--- config.mk ---
export PLATFORM = ihp-sg13g2
export DESIGN_NAME = exec_system_mc_flat
export DESIGN_NICKNAME = d
export VERILOG_FILES = /design/src/rtl/exec_system_mc_if.sv /design/src/rtl/exec_system_mc.sv /design/src/flat_wrapper.sv
export SDC_FILE = /design/constraint.sdc
export NUM_CORES = 1
export LEC_CHECK = 0
export ABC_AREA = 1
export BUFFER_PORTS_ARGS = -buffer_cell sg13g2_buf_4
export CAP_MARGIN = 5
export CORE_AREA = 17 17 238 241
export DETAILED_ROUTE_END_ITERATION = 10
export DIE_AREA = 0 0 255 258
export GPL_ROUTABILITY_DRIVEN = 0
export HOLD_SLACK_MARGIN = 0.08
export PLACE_DENSITY_LB_ADDON = 0.2
export SYNTH_ARGS = -nofsm -noshare
export SYNTH_HDL_FRONTEND = slang
export SYNTH_SLANG_ARGS = --single-unit
--- constraint.sdc ---
create_clock -name clk -period 1.7 [get_ports clk]
set_input_delay 0.17 -clock clk [delete_from_list [all_inputs] [get_ports clk]]
set_output_delay 0.17 -clock clk [all_outputs]
set_load 0.01 [all_outputs]
--- src/rtl/exec_system_mc_if.sv ---
// exec_system_mc_if: bundles every signal of the SYSTEM execute unit other than
// clk/rst.
//   master : issue stage / CSR file / MMU / writeback side (drives requests and
//            responses into the unit)
//   slave  : the execute unit itself
// Signal groups:
//   issue   in_valid/in_ready, flush, decoded fields, rs1_data, rs2_data
//   arch    privilege_mode, mstatus, mepc, sepc, irq_pending
//   csr     csr_valid/addr/funct3/uimm/wdata out, csr_exception/cause/result in
//   tlb     tlb_flush_req/vaddr/asid out, tlb_flush_ack in
//   result  out_* registered result and xRET side effects
interface exec_system_mc_if #(
  parameter int XLEN = 64
);
  logic            in_valid;
  logic            in_ready;
  logic            flush;
  logic [2:0]      funct3;
  logic [4:0]      rd;
  logic [4:0]      rs1;
  logic [4:0]      rs2;
  logic [6:0]      funct7;
  logic [11:0]     i_imm;
  logic [XLEN-1:0] rs1_data;
  // rs2 register value; only its low 16 bits are used, as the SFENCE.VMA ASID
  logic [XLEN-1:0] rs2_data;
  logic [1:0]      privilege_mode;
  logic [XLEN-1:0] mstatus;
  logic [XLEN-1:0] mepc;
  logic [XLEN-1:0] sepc;
  logic            irq_pending;

  logic            csr_valid;
  logic [11:0]     csr_addr;
  logic [2:0]      csr_funct3;
  logic [4:0]      csr_uimm;
  logic [XLEN-1:0] csr_wdata;
  logic            csr_exception;
  logic [3:0]      csr_cause;
  logic [XLEN-1:0] csr_result;

  logic            tlb_flush_req;
  logic [XLEN-1:0] tlb_flush_vaddr;
  logic [15:0]     tlb_flush_asid;
  logic            tlb_flush_ack;

  logic            out_valid;
  logic            out_exception;
  logic [3:0]      out_trap_cause;
  logic            out_is_xret;
  logic [XLEN-1:0] out_result;
  logic            out_update_mstatus;
  logic [XLEN-1:0] out_new_mstatus;
  logic [1:0]      out_new_priv;

  modport master (
    output in_valid, flush, funct3, rd, rs1, rs2, funct7, i_imm, rs1_data, rs2_data,
           privilege_mode, mstatus, mepc, sepc, irq_pending,
           csr_exception, csr_cause, csr_result, tlb_flush_ack,
    input  in_ready, csr_valid, csr_addr, csr_funct3, csr_uimm, csr_wdata,
           tlb_flush_req, tlb_flush_vaddr, tlb_flush_asid,
           out_valid, out_exception, out_trap_cause, out_is_xret, out_result,
           out_update_mstatus, out_new_mstatus, out_new_priv
  );

  modport slave (
    input  in_valid, flush, funct3, rd, rs1, rs2, funct7, i_imm, rs1_data, rs2_data,
           privilege_mode, mstatus, mepc, sepc, irq_pending,
           csr_exception, csr_cause, csr_result, tlb_flush_ack,
    output in_ready, csr_valid, csr_addr, csr_funct3, csr_uimm, csr_wdata,
           tlb_flush_req, tlb_flush_vaddr, tlb_flush_asid,
           out_valid, out_exception, out_trap_cause, out_is_xret, out_result,
           out_update_mstatus, out_new_mstatus, out_new_priv
  );
endinterface

--- src/rtl/exec_system_mc.sv ---
// exec_system_mc: multi-cycle SYSTEM execute unit (ECALL, EBREAK, MRET, SRET,
// WFI, SFENCE.VMA, Zicsr through an external CSR file).
// Ports:
//   clk  clock
//   rst  synchronous, active-high reset
//   bus  exec_system_mc_if.slave (issue handshake, CSR request/response,
//        TLB flush handshake, registered result)
// Single-cycle ops report one cycle after accept. WFI without a pending
// interrupt parks in WFI_WAIT; a legal SFENCE.VMA parks in FENCE_WAIT with the
// TLB flush request held until acknowledged. flush kills whatever is in flight.
module exec_system_mc #(
  parameter int XLEN      = 64,
  parameter bit HAS_SMODE = 1'b1,
  parameter bit HAS_UMODE = 1'b1
) (
  input logic             clk,
  input logic             rst,
  exec_system_mc_if.slave bus
);
  typedef enum logic [1:0] {IDLE = 2'd0, WFI_WAIT = 2'd1, FENCE_WAIT = 2'd2} state_e;

  // Everything reported alongside out_valid; held between results.
  typedef struct packed {
    logic            exception;
    logic [3:0]      cause;
    logic            is_xret;
    logic            upd;
    logic [XLEN-1:0] result;
    logic [XLEN-1:0] mstatus;
    logic [1:0]      priv;
  } out_t;

  localparam logic [3:0] CAUSE_ILL = 4'd2;
  localparam logic [3:0] CAUSE_BRK = 4'd3;
  localparam logic [3:0] CAUSE_ECU = 4'd8;
  localparam logic [3:0] CAUSE_ECS = 4'd9;
  localparam logic [3:0] CAUSE_ECM = 4'd11;
  localparam logic [1:0] PRV_U = 2'd0;
  localparam logic [1:0] PRV_S = 2'd1;
  localparam logic [1:0] PRV_M = 2'd3;

  state_e          state_q, state_d;
  logic            vld_q, vld_d;
  out_t            out_q, out_d, res;
  logic [XLEN-1:0] vaddr_q, vaddr_d;
  logic [15:0]     asid_q, asid_d;

  logic accept, priv0;
  logic is_csr, is_ecall, is_ebreak, is_mret, is_sret, is_wfi, is_sfence;
  logic sret_ok, wfi_trap, sfence_ok;
  logic [XLEN-1:0] mret_ms, sret_ms;

  assign bus.in_ready = (state_q == IDLE);
  // A flush in the accept cycle cancels the accept outright.
  assign accept = bus.in_valid && (state_q == IDLE) && !bus.flush;

  // Decode. All funct3=0 forms need rd=0; the non-SFENCE ones also need rs1=0.
  always_comb begin
    priv0     = (bus.funct3 == 3'd0) && (bus.rd == 5'd0);
    is_csr    = (bus.funct3 != 3'd0) && (bus.funct3 != 3'd4);
    is_sfence = priv0 && (bus.funct7 == 7'b0001001);
    is_ecall  = priv0 && (bus.rs1 == 5'd0) && (bus.i_imm == 12'h000);
    is_ebreak = priv0 && (bus.rs1 == 5'd0) && (bus.i_imm == 12'h001);
    is_sret   = priv0 && (bus.rs1 == 5'd0) && (bus.i_imm == 12'h102);
    is_wfi    = priv0 && (bus.rs1 == 5'd0) && (bus.i_imm == 12'h105);
    is_mret   = priv0 && (bus.rs1 == 5'd0) && (bus.i_imm == 12'h302);
  end

  // Privilege checks: TSR=bit22, TW=bit21, TVM=bit20.
  always_comb begin
    sret_ok   = HAS_SMODE && (bus.privilege_mode != PRV_U) &&
                !((bus.privilege_mode == PRV_S) && bus.mstatus[22]);
    wfi_trap  = (bus.privilege_mode != PRV_M) && bus.mstatus[21];
    sfence_ok = HAS_SMODE && (bus.privilege_mode != PRV_U) &&
                !((bus.privilege_mode == PRV_S) && bus.mstatus[20]);
  end

  // mstatus after xRET. Without U-mode MPP can only ever hold M.
  always_comb begin
    mret_ms        = bus.mstatus;
    mret_ms[3]     = bus.mstatus[7];
    mret_ms[7]     = 1'b1;
    mret_ms[12:11] = HAS_UMODE ? PRV_U : PRV_M;
    sret_ms        = bus.mstatus;
    sret_ms[1]     = bus.mstatus[5];
    sret_ms[5]     = 1'b1;
    sret_ms[8]     = 1'b0;
  end

  assign bus.csr_valid  = accept && is_csr;
  assign bus.csr_addr   = bus.i_imm;
  assign bus.csr_funct3 = bus.funct3;
  assign bus.csr_uimm   = bus.rs1;
  assign bus.csr_wdata  = bus.rs1_data;

  always_comb begin
    state_d = state_q;
    vld_d   = 1'b0;
    out_d   = out_q;
    vaddr_d = vaddr_q;
    asid_d  = asid_q;
    // Candidate result: clean completion, mstatus/priv side effects held.
    res           = out_q;
    res.exception = 1'b0;
    res.cause     = '0;
    res.is_xret   = 1'b0;
    res.upd       = 1'b0;
    res.result    = '0;

    case (state_q)
      IDLE: if (accept) begin
        vld_d = 1'b1;
        if (is_csr) begin
          res.exception = bus.csr_exception;
          res.cause     = bus.csr_cause;
          res.result    = bus.csr_result;
        end else if (is_ecall) begin
          res.exception = 1'b1;
          case (bus.privilege_mode)
            PRV_U:   res.cause = CAUSE_ECU;
            PRV_S:   res.cause = CAUSE_ECS;
            default: res.cause = CAUSE_ECM;
          endcase
        end else if (is_ebreak) begin
          res.exception = 1'b1;
          res.cause     = CAUSE_BRK;
        end else if (is_mret) begin
          res.is_xret = 1'b1;
          if (bus.privilege_mode == PRV_M) begin
            res.result  = bus.mepc;
            res.upd     = 1'b1;
            res.mstatus = mret_ms;
            res.priv    = bus.mstatus[12:11];
          end else begin
            res.exception = 1'b1;
            res.cause     = CAUSE_ILL;
          end
        end else if (is_sret) begin
          res.is_xret = 1'b1;
          if (sret_ok) begin
            res.result  = bus.sepc;
            res.upd     = 1'b1;
            res.mstatus = sret_ms;
            res.priv    = {1'b0, bus.mstatus[8]};
          end else begin
            res.exception = 1'b1;
            res.cause     = CAUSE_ILL;
          end
        end else if (is_wfi) begin
          if (wfi_trap) begin
            res.exception = 1'b1;
            res.cause     = CAUSE_ILL;
          end else if (!bus.irq_pending) begin
            vld_d   = 1'b0;
            state_d = WFI_WAIT;
          end
        end else if (is_sfence) begin
          if (!sfence_ok) begin
            res.exception = 1'b1;
            res.cause     = CAUSE_ILL;
          end else begin
            vld_d   = 1'b0;
            state_d = FENCE_WAIT;
            vaddr_d = (bus.rs1 != 5'd0) ? bus.rs1_data : '0;
            asid_d  = (bus.rs2 != 5'd0) ? bus.rs2_data[15:0] : 16'd0;
          end
        end else begin
          res.exception = 1'b1;
          res.cause     = CAUSE_ILL;
        end
      end
      // flush outranks the wake-up / ack arriving in the same cycle.
      WFI_WAIT: begin
        if (bus.flush) state_d = IDLE;
        else if (bus.irq_pending) begin
          state_d = IDLE;
          vld_d   = 1'b1;
        end
      end
      FENCE_WAIT: begin
        if (bus.flush) state_d = IDLE;
        else if (bus.tlb_flush_ack) begin
          state_d = IDLE;
          vld_d   = 1'b1;
        end
      end
      default: state_d = IDLE;
    endcase

    // Fields only move when a result is actually reported.
    if (vld_d) out_d = res;
  end

  always_ff @(posedge clk) begin
    if (rst) begin
      state_q <= IDLE;
      vld_q   <= 1'b0;
      out_q   <= '0;
      vaddr_q <= '0;
      asid_q  <= '0;
    end else begin
      state_q <= state_d;
      vld_q   <= vld_d;
      out_q   <= out_d;
      vaddr_q <= vaddr_d;
      asid_q  <= asid_d;
    end
  end

  // The request is a pure function of state, so it stays stable while waiting.
  assign bus.tlb_flush_req   = (state_q == FENCE_WAIT);
  assign bus.tlb_flush_vaddr = vaddr_q;
  assign bus.tlb_flush_asid  = asid_q;

  assign bus.out_valid          = vld_q;
  assign bus.out_exception      = out_q.exception;
  assign bus.out_trap_cause     = out_q.cause;
  assign bus.out_is_xret        = out_q.is_xret;
  assign bus.out_result         = out_q.result;
  assign bus.out_update_mstatus = vld_q && out_q.upd;
  assign bus.out_new_mstatus    = out_q.mstatus;
  assign bus.out_new_priv       = out_q.priv;
endmodule

--- src/flat_wrapper.sv ---
// flat-port wrapper written by rule: the top's interface ports become plain ports
module exec_system_mc_flat 
#(
  parameter int XLEN      = 64,
  parameter bit HAS_SMODE = 1'b1,
  parameter bit HAS_UMODE = 1'b1
)
  (clk, rst, bus_in_valid, bus_flush, bus_funct3, bus_rd, bus_rs1, bus_rs2, bus_funct7, bus_i_imm, bus_rs1_data, bus_rs2_data, bus_privilege_mode, bus_mstatus, bus_mepc, bus_sepc, bus_irq_pending, bus_csr_exception, bus_csr_cause, bus_csr_result, bus_tlb_flush_ack, bus_in_ready, bus_csr_valid, bus_csr_addr, bus_csr_funct3, bus_csr_uimm, bus_csr_wdata, bus_tlb_flush_req, bus_tlb_flush_vaddr, bus_tlb_flush_asid, bus_out_valid, bus_out_exception, bus_out_trap_cause, bus_out_is_xret, bus_out_result, bus_out_update_mstatus, bus_out_new_mstatus, bus_out_new_priv);
  exec_system_mc_if #(.XLEN(XLEN)) bus_i ();
  input logic clk;
  input logic rst;
  input wire logic [$bits(bus_i.in_valid)-1:0] bus_in_valid;
  input wire logic [$bits(bus_i.flush)-1:0] bus_flush;
  input wire logic [$bits(bus_i.funct3)-1:0] bus_funct3;
  input wire logic [$bits(bus_i.rd)-1:0] bus_rd;
  input wire logic [$bits(bus_i.rs1)-1:0] bus_rs1;
  input wire logic [$bits(bus_i.rs2)-1:0] bus_rs2;
  input wire logic [$bits(bus_i.funct7)-1:0] bus_funct7;
  input wire logic [$bits(bus_i.i_imm)-1:0] bus_i_imm;
  input wire logic [$bits(bus_i.rs1_data)-1:0] bus_rs1_data;
  input wire logic [$bits(bus_i.rs2_data)-1:0] bus_rs2_data;
  input wire logic [$bits(bus_i.privilege_mode)-1:0] bus_privilege_mode;
  input wire logic [$bits(bus_i.mstatus)-1:0] bus_mstatus;
  input wire logic [$bits(bus_i.mepc)-1:0] bus_mepc;
  input wire logic [$bits(bus_i.sepc)-1:0] bus_sepc;
  input wire logic [$bits(bus_i.irq_pending)-1:0] bus_irq_pending;
  input wire logic [$bits(bus_i.csr_exception)-1:0] bus_csr_exception;
  input wire logic [$bits(bus_i.csr_cause)-1:0] bus_csr_cause;
  input wire logic [$bits(bus_i.csr_result)-1:0] bus_csr_result;
  input wire logic [$bits(bus_i.tlb_flush_ack)-1:0] bus_tlb_flush_ack;
  output wire logic [$bits(bus_i.in_ready)-1:0] bus_in_ready;
  output wire logic [$bits(bus_i.csr_valid)-1:0] bus_csr_valid;
  output wire logic [$bits(bus_i.csr_addr)-1:0] bus_csr_addr;
  output wire logic [$bits(bus_i.csr_funct3)-1:0] bus_csr_funct3;
  output wire logic [$bits(bus_i.csr_uimm)-1:0] bus_csr_uimm;
  output wire logic [$bits(bus_i.csr_wdata)-1:0] bus_csr_wdata;
  output wire logic [$bits(bus_i.tlb_flush_req)-1:0] bus_tlb_flush_req;
  output wire logic [$bits(bus_i.tlb_flush_vaddr)-1:0] bus_tlb_flush_vaddr;
  output wire logic [$bits(bus_i.tlb_flush_asid)-1:0] bus_tlb_flush_asid;
  output wire logic [$bits(bus_i.out_valid)-1:0] bus_out_valid;
  output wire logic [$bits(bus_i.out_exception)-1:0] bus_out_exception;
  output wire logic [$bits(bus_i.out_trap_cause)-1:0] bus_out_trap_cause;
  output wire logic [$bits(bus_i.out_is_xret)-1:0] bus_out_is_xret;
  output wire logic [$bits(bus_i.out_result)-1:0] bus_out_result;
  output wire logic [$bits(bus_i.out_update_mstatus)-1:0] bus_out_update_mstatus;
  output wire logic [$bits(bus_i.out_new_mstatus)-1:0] bus_out_new_mstatus;
  output wire logic [$bits(bus_i.out_new_priv)-1:0] bus_out_new_priv;
  assign bus_i.in_valid = bus_in_valid;
  assign bus_i.flush = bus_flush;
  assign bus_i.funct3 = bus_funct3;
  assign bus_i.rd = bus_rd;
  assign bus_i.rs1 = bus_rs1;
  assign bus_i.rs2 = bus_rs2;
  assign bus_i.funct7 = bus_funct7;
  assign bus_i.i_imm = bus_i_imm;
  assign bus_i.rs1_data = bus_rs1_data;
  assign bus_i.rs2_data = bus_rs2_data;
  assign bus_i.privilege_mode = bus_privilege_mode;
  assign bus_i.mstatus = bus_mstatus;
  assign bus_i.mepc = bus_mepc;
  assign bus_i.sepc = bus_sepc;
  assign bus_i.irq_pending = bus_irq_pending;
  assign bus_i.csr_exception = bus_csr_exception;
  assign bus_i.csr_cause = bus_csr_cause;
  assign bus_i.csr_result = bus_csr_result;
  assign bus_i.tlb_flush_ack = bus_tlb_flush_ack;
  assign bus_in_ready = bus_i.in_ready;
  assign bus_csr_valid = bus_i.csr_valid;
  assign bus_csr_addr = bus_i.csr_addr;
  assign bus_csr_funct3 = bus_i.csr_funct3;
  assign bus_csr_uimm = bus_i.csr_uimm;
  assign bus_csr_wdata = bus_i.csr_wdata;
  assign bus_tlb_flush_req = bus_i.tlb_flush_req;
  assign bus_tlb_flush_vaddr = bus_i.tlb_flush_vaddr;
  assign bus_tlb_flush_asid = bus_i.tlb_flush_asid;
  assign bus_out_valid = bus_i.out_valid;
  assign bus_out_exception = bus_i.out_exception;
  assign bus_out_trap_cause = bus_i.out_trap_cause;
  assign bus_out_is_xret = bus_i.out_is_xret;
  assign bus_out_result = bus_i.out_result;
  assign bus_out_update_mstatus = bus_i.out_update_mstatus;
  assign bus_out_new_mstatus = bus_i.out_new_mstatus;
  assign bus_out_new_priv = bus_i.out_new_priv;
  exec_system_mc #(.XLEN(XLEN), .HAS_SMODE(HAS_SMODE), .HAS_UMODE(HAS_UMODE)) u_core (.clk(clk), .rst(rst), .bus(bus_i));
endmodule
======== Word-level counts from Yosys, hierarchy flattened ========
Cells that the tools add are included.
cells by class
  $add $sub $neg .......................... 0
  multipliers ............................. 0
  div/mod/pow operators ................... 0
  magnitude comparators ................... 0
  equal/unequal tests ..................... 24
  shift-type cells ........................ 0
  muxes and demuxes ....................... 55
  bitwise logic cells ..................... 6
  reduce and logical (&&, ||, !) cells .... 36
operator list
  cell                    count
  $mux W137               3
  $mux W132               3
  $mux W131               2
  $mux W64                2
  $mux W66                1
  $mux W5                 10
  $mux W2                 16
  $eq A12 B9 Y1 const B   2
  $logic_and A1 B1 Y1     18
  $mux W16                1
  $ne A3 B3 Y1 const B    5
  $mux W1                 14
  $ne A2 B2 Y1 const B    7
  $eq A12 B1 Y1 const B   1
  $eq A12 B10 Y1 const B  1
  $logic_not A12 Y1       1
  $reduce_and A12 Y1      1
  $logic_not A5 Y1        2
  $reduce_and A10 Y1      1
  $reduce_bool A5 Y1      2
  $reduce_and A9 Y1       1
  $eq A7 B4 Y1 const B    1
  $ne A3 B1 Y1 const B    2
  $not A1 Y1              6
  11 further kinds        18
storage, ports and cells
  register bits after elaboration ......... 220
  latch bits .............................. 0
  bits in writable memories ............... 0
  ROM bits ................................ 0
  bits of input ports ..................... 434
  output and inout bits ................... 305
  memories kept ........................... 0

======== Logic depth before layout (Yosys ltp) ========
Gate-level depths: netlist (run 1).
  depth after elaboration ................. 15
  mapped depth ............................ 16

======== Worst setup path after synthesis (run 1) ========
No wires, ideal clock.
  path type ............................... input-to-reg
  from .................................... in bus_rs1[0]
  to ...................................... reg u_core.out_q (netlist bit u_core.bus.out_result[51])
  setup time .............................. 126 ps
  data arrival time ....................... 1196 ps
  data required time ...................... 1574 ps
  setup slack ............................. 378 ps
  cell stages on the path ................. 13
  buffers on the path ..................... 3
  cells stage by stage .................... nor2_1 nand2b_1 nor2_2 nand2_2 nor2b_2 nand2_2 nor2b_2 buf_8 buf_4 buf_2 a22oi_1 a21o_1 a21oi_1
on the way
  longest elaborated chain between the ends .. 11
  elaborated cells between the ends (all ways) .. 22
  those cells by class .................... 15 x mux; 7 x reduce/logical
ends and longest elaborated chain
  item                     line                   source
  start, declared          flat_wrapper.sv:16     input wire logic [$bits(bus_i.rs1)-1:0] bus_rs1;
  $logic_not A5 Y1 (*)     -
  $logic_and A1 B1 Y1 (*)  -
  $logic_and A1 B1 Y1      exec_system_mc.sv:65   is_wfi = priv0 && (bus.rs1 == 5'd0) && (bus.i_imm == 12'h105);
  $mux W1                  exec_system_mc.sv:149  end else if (is_wfi) begin
  $mux W1                  exec_system_mc.sv:138  end else if (is_sret) begin
  $mux W1                  exec_system_mc.sv:127  end else if (is_mret) begin
  $mux W1                  exec_system_mc.sv:124  end else if (is_ebreak) begin
  $mux W1                  exec_system_mc.sv:117  end else if (is_ecall) begin
  $mux W1                  exec_system_mc.sv:113  if (is_csr) begin
  $mux W1                  exec_system_mc.sv:111  IDLE: if (accept) begin
  $pmux W1 S3              exec_system_mc.sv:110  case (state_q)
  end signal, assigned     exec_system_mc.sv:204  out_q <= out_d;
  end, declared            exec_system_mc.sv:44   out_t out_q, out_d, res;
Mark *: on every way between the ends. The rest lies on a longest branch, timed or not. The select of a mux whose other input is x is not followed.
A chain may end at the register's enable or synchronous reset.

======== Worst setup path in the final report (run 1) ========
  from .................................... reg u_core.state_q[1]
  to ...................................... reg u_core.vaddr_q[14] (netlist: u_core.bus.tlb_flush_vaddr[14])
on the way
  longest elaborated chain between the ends .. 4
ends and longest elaborated chain
  item                              line                                         source
  start, declared                   exec_system_mc.sv:42                         state_e state_q, state_d;
  start signal, assigned            exec_system_mc.sv:202                        state_q <= state_d;
  $logic_not A2 Y1 (*)              exec_system_mc.sv:55, exec_system_mc.sv:110
  $logic_and A1 B1 Y1 (2 in a row)  exec_system_mc.sv:55                         assign accept = bus.in_valid && (state_q == IDLE) && !bus.flush;
  $reduce_and A10 Y1 (no line) (*)  -
  end signal, assigned              exec_system_mc.sv:205                        vaddr_q <= vaddr_d;
  end, declared                     exec_system_mc.sv:45                         logic [XLEN-1:0] vaddr_q, vaddr_d;
Mark *: on every way between the ends. The rest lies on a longest branch, timed or not.

==> out/metrics.cfg, run 1 <==
[sta]
fin_worst_skew_ns=0.0129
relSlewSlack_pct=89.1
tightest_slew_ns=0.272
fmax_ghz=0.644
post-route-period-util_pct=91.4
setup_tns_ns=0
rsz0062_at_grt=false
report.final.setup_viol=0
drv_fanout=0
period_needed_ns=1.55
drv_slew=0
final_hold_viol_count=0

[logic_synthesis]
synth_flop_cell=dfrbpq_1
syn-cell-area_sq_um=21400
synth_cell_types=29
ys_seq_area_share_pct=50.3
synth-seq-cells=220
synth_top_area_share_pct=50.3
synth_cells=1456
yosysWarnings=1
yosysTopAreaCell=dfrbpq_1
yosys-top-cells-area=dfrbpq_1 (50%), a21oi_1 (9.2%), buf_1 (9.2%), nand2_1 (6.2%), a21o_1 (3.8%)
syn_area_per_cell_sq_um=14.7

[cts]
cts_root_buffer=buf_8
cts_tree=built
cts.sinks=220
cts_max_path_buffers=3
htree_num_levels=2
path_clk_slew_ns=0.03
clk_latency_ns=0.31
cts_buffers=33

[route]
firstDrtPassIters=5
remaining_drc_errors=0
ant_nets=0
avgViaCountPerCell=5.36
drtIter0Drc=729
avgRoutedWirePerCell_um=30.8
vias=12829
postRouteWirelength_um=73800

[floorplan]
dieArea_sq_um=65800
die_w_um=255
core-area_sq_um=48300
ios=739
initial_core_util_pct=44.3
rows=58
tap_cells=0
die_h_um=258

[setup_path]
reg2reg_from=u_core.state_q[1]$_SDFFE_PP0P_
cp_data_required_time_ns=1.85
slowest_delay_ns=0.20
crit_path_end_kind=flip-flop
path_cells=nor2_2 -> nand2_2 -> nor2_2 -> inv_4 -> nor4_2 -> nand2_1 -> buf_8 -> inv_4 -> buf_8 -> buf_1 -> nor2_1 -> nor3_1
worst_setup_path_start_kind=flip-flop
cp_max_fo=8
slowest_stage=dfrbpq_1
crit_path_start=u_core.state_q[1]$_SDFFE_PP0P_
critPathTopFamily=simple AND/OR/NAND/NOR gates
rrSetupSlack_ns=0.15
cp_num_buf_inv=5
worstSetupPathType=reg2reg
arrival_ns=1.71

[power]
p_total_w=0.0126
peakVddDrop_v=0.0140
clkPwrFrac_pct=32.5
switchingPower_w=0.00208
power.share.combinational_pct=11.1
switching_share_pct=16.4
p_int_w=0.0106
power_frac_seq_pct=56.4
powerDensity_nw_per_um2=354
p_leak_nw=1160

[global_routing]
track_usage_pct=14.2
grt_pass1_vias=13174
metal3_usage_pct=22.2
metal2_usage_pct=34.9
antenna_found_initial=0
grt_pass1_wl_um=105000
grt-ovfl-total=0
grtUsagemetal4_pct=0.951
top_usage_layer=Metal2
grt_max_degree=9

[cells_and_area]
drive_gt1_share_pct=33.8
area_delta_synth_final_pct=66.7
utilization_pct=73.9
stdcell_count=2394
layout_common_cells=buf_4 (703), dfrbpq_1 (220), tiehi (220), a21oi_1 (216), nand2_1 (183)
nets=2829
design_area_sq_um=35700
nFillCells=2024
final_common_cell=buf_4
n_antenna_cell=0

[place]
hpwl_um=59400
place_area_sq_um=32100
port_buffers=690
dp_cells=2227

[run]
drv_cap=0

[min_path]
min_from=bus_rs1_data[41]
hp-class=in2reg

[run_status]
status=completed

[worst register-to-register path: stages (launching register included)]
cell	delay, ns
dfrbpq_1	0.20
nor2_2	0.12
nand2_2	0.08
nor2_2	0.11
inv_4	0.09
nor4_2	0.16
nand2_1	0.11
buf_8	0.11
inv_4	0.04
buf_8	0.08
buf_1	0.12
nor2_1	0.06
nor3_1	0.12
[sequential cells by signal (all words and copies together), names as in the netlist]
name / flops
u_core.bus.out_exception: 1
u_core.bus.out_is_xret: 1
u_core.bus.out_new_mstatus: 64
u_core.bus.out_new_priv: 2
u_core.bus.out_result: 64
u_core.bus.out_trap_cause: 4
u_core.bus.out_valid: 1
u_core.bus.tlb_flush_asid: 16
u_core.bus.tlb_flush_vaddr: 64
u_core.out_q: 1
u_core.state_q: 2
[cells by family after synthesis]
| logic type | share of synthesized area [%] |
|---|---|
| AND/OR/NAND/NOR | 15.9 |
| AO/OA/AOI/OAI | 19.2 |
| other | 0.0339 |
| buffers and inverters | 14.5 |
| flip-flops | 50.3 |
[metrics by stage]
step / worst slack, ns / hold slack, ns
detailed placement: -0.174 / 0.294
global placement: -0.0554 / 0.292
floorplan: 0.378 / 0.269
global route: 0.00507 / 0.0843
CTS: 0.0328 / 0.0805
finish: 0.146 / 0.101
[final cells by class]
class,count,area [sq um],share of cell area (%)
clock buffers,33,1390,3.89
flip-flops and latches,220,10800,30.2
tie cells,220,1600,4.47
clock inverters,1,10.9,0.0305
repair buffers,1001,13900,39.0
inverters,81,459,1.29
multi-input cells,838,7530,21.1
[power by group through the flow]
stage / clock [W] / combinational (W) / sequential, W
floorplan: 0 / 0.000407 / 0.00718
global placement: 0 / 0.00115 / 0.00719
CTS: 0.00414 / 0.00136 / 0.00713
detailed placement: 0 / 0.00116 / 0.00719
global route: 0.00432 / 0.00149 / 0.00713
finish: 0.00410 / 0.00140 / 0.00713
[cell usage after synthesis (7+ instances only)]
cell      instances
buf_8            19
a21o_1           64
o21ai_1          60
nand3_1           7
buf_1           270
a21oi_1         216
nor2_2           15
inv_1            77
a22oi_1          67
nand2_1         184
buf_2            26
dfrbpq_1        220
nor3_1           87
nor2_1          108
[per-layer routing]
metal | share of wire [%] | routed length, um
Metal2 | 51 | 37500
Metal3 | 44 | 32600
Metal4 | 4.7 | 3500
Metal5 | 0.19 | 143
[repair_timing]
action                     4_1_cts  5_1_grt
pin swaps                        0        2
setup endpoints to repair        2       80
hold endpoints to repair       131        1
setup buffers                    0        2
resized for setup                1        3
hold buffers                   130        1
[final timing paths]
kind / depth (start not counted) / end
worst min-delay path: 3 / u_core.bus.tlb_flush_vaddr[41]$_SDFFE_PP0P_
worst min register to register: 2 / u_core.bus.out_result[4]$_SDFFE_PP0P_
worst max-delay path: 12 / u_core.bus.tlb_flush_vaddr[14]$_SDFFE_PP0P_
worst max register to register: 12 / u_core.bus.tlb_flush_vaddr[14]$_SDFFE_PP0P_
Note: power is estimated with default switching activity, not from simulation.
==> run 2: changes to the inputs <==
Settings changed: GPL_TIMING_DRIVEN set to 0, PLACE_DENSITY set to 0.79, PLACE_DENSITY_LB_ADDON 0.2 to unset.
Clock period 1.7 ns to 1.65 ns, I/O delays scaled along.
==> out/metrics.cfg, run 2 (synthesis gave the netlist of run 1 again) <==
[sta]
final_hold_viol_count=0  ; unchanged
relSlewSlack_pct=87.7  ; was 89.1%
post-route-period-util_pct=96.2
tightest_slew_ns=0.308  ; was 0.272 ns
drv_slew=0  ; unchanged
fmax_ghz=0.630
report.final.setup_viol=0  ; unchanged
drv_fanout=0  ; unchanged
rsz0062_at_grt=true  ; was false
fin_worst_skew_ns=0.0172  ; was 0.0129 ns
hold_ws_ns=0.109  ; was 0.101 ns
period_needed_ns=1.59

[global_routing]
grt_max_degree=9  ; unchanged
top_usage_layer=Metal2  ; unchanged
antenna_found_initial=0  ; unchanged
grt_pass1_wl_um=120000  ; was 105000 um
grtUsagemetal4_pct=0.825  ; was 0.951%
track_usage_pct=16.4  ; was 14.2%
grt-ovfl-total=0  ; unchanged
grt_pass1_vias=14567  ; was 13174
metal3_usage_pct=25.2  ; was 22.2%
metal2_usage_pct=41.5  ; was 34.9%

[run_status]
status=completed  ; unchanged

[floorplan]
core-area_sq_um=48300  ; unchanged
die_h_um=258  ; unchanged
initial_core_util_pct=44.3  ; unchanged
dieArea_sq_um=65800  ; unchanged
die_w_um=255  ; unchanged
tap_cells=0  ; unchanged
rows=58  ; unchanged
ios=739  ; unchanged

[setup_path]
crit_top_cell=buf_8
slowest_delay_ns=0.37  ; was 0.20 ns
rrSetupSlack_ns=0.09  ; was 0.15 ns
worst_setup_path_start_kind=input port  ; was flip-flop
cp_data_required_time_ns=1.81  ; was 1.85 ns
crit_path_end_kind=flip-flop  ; unchanged
cp_max_fo=8  ; unchanged
cp_num_buf_inv=9  ; was 5
slowest_stage=dlygate4sd3_1  ; was dfrbpq_1
critPathTopFamily=buffers and inverters  ; was simple AND/OR/NAND/NOR gates
path_cells=dlygate4sd3_1 -> buf_4 -> a21oi_1 -> nor2b_2 -> buf_8 -> o21ai_1 -> inv_4 -> buf_8 -> buf_8 -> buf_8 -> buf_8 -> buf_4 -> a21oi_1  ; was nor2_2 -> nand2_2 -> nor2_2 -> inv_4 -> nor4_2 -> nand2_1 -> buf_8 -> inv_4 -> buf_8 -> buf_1 -> nor2_1 -> nor3_1
worstSetupPathType=in2reg  ; was reg2reg
arrival_ns=1.75  ; was 1.71 ns

[route]
avgRoutedWirePerCell_um=32.3  ; was 30.8 um
avgViaCountPerCell=5.49  ; was 5.36
firstDrtPassIters=5  ; unchanged
vias=14571  ; was 12829
postRouteWirelength_um=85700  ; was 73800 um
ant_nets=0  ; unchanged
drtIter0Drc=1162  ; was 729
remaining_drc_errors=0  ; unchanged

[cts]
path_clk_slew_ns=0.03  ; about the same
cts_tree=built  ; unchanged
cts_root_buffer=buf_8  ; unchanged
cts.sinks=220  ; unchanged
clk_latency_ns=0.31  ; about the same
htree_num_levels=2  ; unchanged
cts_max_path_buffers=3  ; unchanged
cts_buffers=33  ; unchanged

[run]
drv_cap=0  ; unchanged

[min_path]
hp-class=in2reg  ; unchanged

[cells_and_area]
layout_common_cells=buf_4 (707), buf_1 (345), tiehi (220), dfrbpq_1 (218), a21oi_1 (215)  ; was buf_4 (703), dfrbpq_1 (220), tiehi (220), a21oi_1 (216), nand2_1 (183)
drive_gt1_share_pct=32.3  ; was 33.8%
design_area_sq_um=37900  ; was 35700 sq um
seqCellArea_sq_um=10800  ; about the same
area_delta_synth_final_pct=77.1  ; was 66.7%
final_common_cell=buf_4  ; unchanged
multi_input_area_sq_um=7640  ; was 7530 sq um
nFillCells=1930  ; was 2024
n_antenna_cell=0  ; unchanged
nets=3088  ; was 2829

[power]
p_leak_nw=1040  ; was 1160 nW
peakVddDrop_v=0.0133  ; was 0.0140 V
powerDensity_nw_per_um2=348  ; was 354 nW/um^2

[place]
port_buffers=689  ; was 690
place_area_sq_um=33700  ; was 32100 sq um
hpwl_um=67500  ; was 59400 um

run 2: cell types whose count changed in the layout (fill, tap and decap cells not counted), moves of 3 or more:
cell	change
buf_1	+221
buf_2	+19
buf_4	+4
buf_8	+6
dlygate4sd3_1	+9
nand2_1	-3
nand2_2	+3
nor3_1	-10
nor3_2	+10
run 2: path summary, 6_finish.rpt:
path | start | endpoint | cells past startpoint
max | bus_mstatus[22] | u_core.bus.out_new_mstatus[51]$_SDFFE_PP0P_ | 13
min | bus_mstatus[3] | u_core.bus.out_new_mstatus[3]$_SDFFE_PP0P_ | 3
max reg2reg | u_core.state_q[1]$_SDFFE_PP0P_ | u_core.bus.out_new_mstatus[39]$_SDFFE_PP0P_ | 11
min reg2reg | u_core.bus.out_result[14]$_SDFFE_PP0P_ | u_core.bus.out_result[14]$_SDFFE_PP0P_ | 2
run 2: layer usage:
metal | routed length, um | share of wire (%)
Metal2 | 43100 | 50
Metal3 | 36900 | 43
Metal4 | 5580 | 6.5
Metal5 | 66 | 0.077
run 2: per-stage QoR:
step	cells	util [%]	worst slack, ns	setup TNS, ns	total power (W)
finish	2653	78.5	0.0625	0	0.0132
floorplan	1675	-	0.333	0	0.00781
global route	2653	78.5	-0.0207	-0.0533	0.0135
global placement	2364	68.3	-0.111	-8.11	0.00867
detailed placement	2462	69.8	-0.906	-114.56	0.00872
CTS	2642	77.8	0.00141	0	0.0132
run 2: power breakdown:
group | internal, W | switching, W
registers | 0.00732 | 0.0000223
clock network | 0.00268 | 0.00157
logic | 0.000969 | 0.000639
total | 0.0110 | 0.00223
run 2: area by class of cell:
| type | count | area share [%] |
|---|---|---|
| multi-input cells | 838 | 20.1 |
| inverters | 81 | 1.21 |
| plain buffers | 316 | 7.10 |
| flip-flops and latches | 220 | 28.4 |
| clock inverters | 1 | 0.0287 |
| tie cells | 220 | 4.21 |
| clock buffers | 33 | 3.66 |
| repair buffers | 944 | 35.2 |
run 2: timing repair:
action	CTS	global route
setup buffers	6	11
setup endpoints to repair	210	176
hold endpoints to repair	141	0
gates resized for setup	33	58
hold buffers	140	0
pin swaps	7	11
run 2: worst reg2reg max path, delay by kind of cell (launching register included):
family,cells,stage delay (ns)
buffers and inverters,5,0.58
and+or+nand+nor,3,0.27
AOI/OAI and AO/OA,3,0.37
DFF,1,0.20
==> run 3: changes to the inputs <==
Settings changed: CELL_PAD_IN_SITES_DETAIL_PLACEMENT set to 0, CELL_PAD_IN_SITES_GLOBAL_PLACEMENT set to 1, CORE_AREA 17 17 238 241 to unset, CORE_MARGIN set to 17, CORE_UTILIZATION set to 34, DIE_AREA 0 0 255 258 to unset, PLACE_DENSITY 0.79 to unset, PLACE_DENSITY_LB_ADDON set to 0.1.
==> out/metrics.cfg, run 3 (synthesis gave the netlist of run 1 again) <==
[sta]
report.final.setup_viol=0  ; unchanged
relSlewSlack_pct=87.0  ; was 87.7%
drv_fanout=0  ; unchanged
final_hold_viol_count=0  ; unchanged
setup_ws_ns=0.0788  ; was 0.0625 ns
drv_slew=0  ; unchanged
fin_worst_skew_ns=0.0216  ; was 0.0172 ns
fmax_ghz=0.636  ; was 0.630 GHz
period_needed_ns=1.57  ; was 1.59 ns
post-route-period-util_pct=95.2  ; was 96.2%
tightest_slew_ns=0.326  ; was 0.308 ns
hold_ws_ns=0.125  ; was 0.109 ns

[cells_and_area]
design_area_sq_um=37800  ; was 37900 sq um
drive_gt1_share_pct=31.5  ; was 32.3%
layout_common_cells=buf_4 (704), buf_1 (348), tiehi (220), dfrbpq_1 (219), a21oi_1 (216)  ; was buf_4 (707), buf_1 (345), tiehi (220), dfrbpq_1 (218), a21oi_1 (215)
area_delta_synth_final_pct=76.7  ; was 77.1%
stdcell_count=2654  ; was 2653
n_antenna_cell=0  ; unchanged
final_common_cell=buf_4  ; unchanged
nets=3089  ; was 3088

[route]
remaining_drc_errors=0  ; unchanged
vias=13275  ; was 14571
ant_nets=0  ; unchanged
drtIter0Drc=770  ; was 1162
postRouteWirelength_um=78300  ; was 85700 um
avgRoutedWirePerCell_um=29.5  ; was 32.3 um
firstDrtPassIters=5  ; unchanged
avgViaCountPerCell=5.00  ; was 5.49

[setup_path]
path_cells=dlygate4sd3_1 -> buf_4 -> a21oi_1 -> nor2b_2 -> buf_8 -> o21ai_1 -> inv_4 -> buf_8 -> buf_8 -> buf_8 -> buf_8 -> buf_2 -> a21oi_1  ; was dlygate4sd3_1 -> buf_4 -> a21oi_1 -> nor2b_2 -> buf_8 -> o21ai_1 -> inv_4 -> buf_8 -> buf_8 -> buf_8 -> buf_8 -> buf_4 -> a21oi_1
critPathTopFamily=buffers and inverters  ; unchanged
cp_data_required_time_ns=1.82  ; was 1.81 ns
arrival_ns=1.75  ; about the same
worstSetupPathType=in2reg  ; unchanged
ff2ff_path_depth=13  ; was 11
slowest_stage=dlygate4sd3_1  ; unchanged
crit_path_start=bus_mstatus[22]  ; unchanged
cp_max_fo=8  ; unchanged
reg2reg_from=u_core.state_q[1]$_SDFFE_PP0P_  ; unchanged
path_depth=13  ; unchanged
slowest_delay_ns=0.38  ; was 0.37 ns
crit_end=u_core.bus.out_new_mstatus[39]$_SDFFE_PP0P_  ; was u_core.bus.out_new_mstatus[51]$_SDFFE_PP0P_
crit_top_cell=buf_8  ; unchanged
r2r_end=u_core.bus.tlb_flush_vaddr[33]$_SDFFE_PP0P_  ; was u_core.bus.out_new_mstatus[39]$_SDFFE_PP0P_
cp_num_buf_inv=9  ; unchanged
rrSetupSlack_ns=0.13  ; was 0.09 ns
worst_setup_path_start_kind=input port  ; unchanged
crit_path_end_kind=flip-flop  ; unchanged

[global_routing]
track_usage_pct=12.1  ; was 16.4%
grt-ovfl-total=0  ; unchanged
antenna_found_initial=0  ; unchanged
grt_pass1_wl_um=111000  ; was 120000 um
grt_max_degree=11  ; was 9
grt_pass1_vias=14079  ; was 14567

[floorplan]
die_h_um=285  ; was 258 um
tap_cells=0  ; unchanged
dieArea_sq_um=81200  ; was 65800 sq um
rows=65  ; was 58
die_w_um=285  ; was 255 um
ios=739  ; unchanged
core-area_sq_um=61600  ; was 48300 sq um
initial_core_util_pct=34.8  ; was 44.3%

[cts]
cts_root_buffer=buf_8  ; unchanged
cts_max_path_buffers=3  ; unchanged
cts_tree=built  ; unchanged
cts_buffers=33  ; unchanged
path_clk_slew_ns=0.03  ; about the same
htree_num_levels=2  ; unchanged
clk_latency_ns=0.32  ; was 0.31 ns
cts.sinks=220  ; unchanged

[run_status]
status=completed  ; unchanged

[place]
place_area_sq_um=33700  ; about the same
dp_cells=2461  ; was 2462
port_buffers=689  ; unchanged
hpwl_um=66100  ; was 67500 um
pre_cts_slack_ns=-0.911  ; was -0.906 ns

[min_path]
hp-class=in2reg  ; unchanged

[power]
peakVddDrop_v=0.0217  ; was 0.0133 V
p_total_w=0.0132  ; about the same
p_leak_nw=1820  ; was 1040 nW
powerDensity_nw_per_um2=348  ; about the same

[run]
drv_cap=0  ; unchanged

[run 3: changes by cell type in the layout (fill, tap and decap cells not counted), moves of 2 or more]
cell	before	now
nor3_1	77	86
nor3_2	11	2
dlygate4sd3_1	140	144
buf_1	345	348
buf_4	707	704
buf_8	32	30
nand2_1	180	182
nand2_2	8	6
[run 3: tightest hold or removal path: cells and delay by family]
family | cells | cell delay [ns]
buffers and inverters | 1 | 0.06
AND/OR/NAND/NOR | 1 | 0.05
AO/OA/AOI/OAI | 1 | 0.11
[run 3: power breakdown]
group / internal (W) / total, W / switching, W
Clock: 0.00268 / 0.00423 / 0.00155
Combinational: 0.000973 / 0.00158 / 0.000608
Sequential: 0.00732 / 0.00734 / 0.0000212
[run 3: worst min-delay path by stage]
stage / from / to / cells after the start
2_1_floorplan: bus_mstatus[56] / u_core.bus.out_new_mstatus[56]$_SDFFE_PP0P_ / 2
3_3_place_gp: u_core.bus.out_trap_cause[3]$_SDFFE_PP0P_ / u_core.bus.out_trap_cause[3]$_SDFFE_PP0P_ / 2
3_5_place_dp: u_core.bus.out_result[19]$_SDFFE_PP0P_ / u_core.bus.out_result[19]$_SDFFE_PP0P_ / 2
4_1_cts: bus_mepc[36] / u_core.bus.out_result[36]$_SDFFE_PP0P_ / 4
5_1_grt: bus_mepc[36] / u_core.bus.out_result[36]$_SDFFE_PP0P_ / 4
6_report: bus_mstatus[1] / u_core.bus.out_new_mstatus[1]$_SDFFE_PP0P_ / 3
[run 3: cell type report]
| cell class | count | area (sq um) |
|---|---|---|
| tie cells | 220 | 1600 |
| flip-flops and latches | 220 | 10800 |
| repair buffers | 945 | 13400 |
| plain buffers | 316 | 2660 |
| fillers | 3250 | 23700 |
| clock inverters | 1 | 10.9 |
| multi-input cells | 838 | 7550 |
| inverters | 81 | 461 |
| clock buffers | 33 | 1390 |
[run 3: per-layer routing]
metal | up-vias | part of all wire (%) | routed length, um | track usage, %
Metal3 | 197 | 47 | 36400 | 20.5
Metal1 | 7015 | - | - | -
Metal4 | 0 | 2.0 | 1540 | 0.206
Metal2 | 6063 | 51 | 40300 | 28.7
Metal5 | - | 0 | 0 | 0
[run 3: repair_timing]
action,in CTS,in global routing
endpoints found under the hold margin,145,0
hold buffers,144,0
gates resized for setup,39,27
endpoints found under the setup margin,212,170
setup buffers,9,5
pin swaps,6,8
[run 3: metrics by stage]
| stage | utilization [%] | setup TNS (ns) |
|---|---|---|
| floorplan | - | 0 |
| global placement | 53.6 | -25.85 |
| detailed placement | 54.8 | -127.95 |
| CTS | 61.2 | 0 |
| global route | 61.5 | -0.131 |
| finish | 61.5 | 0 |
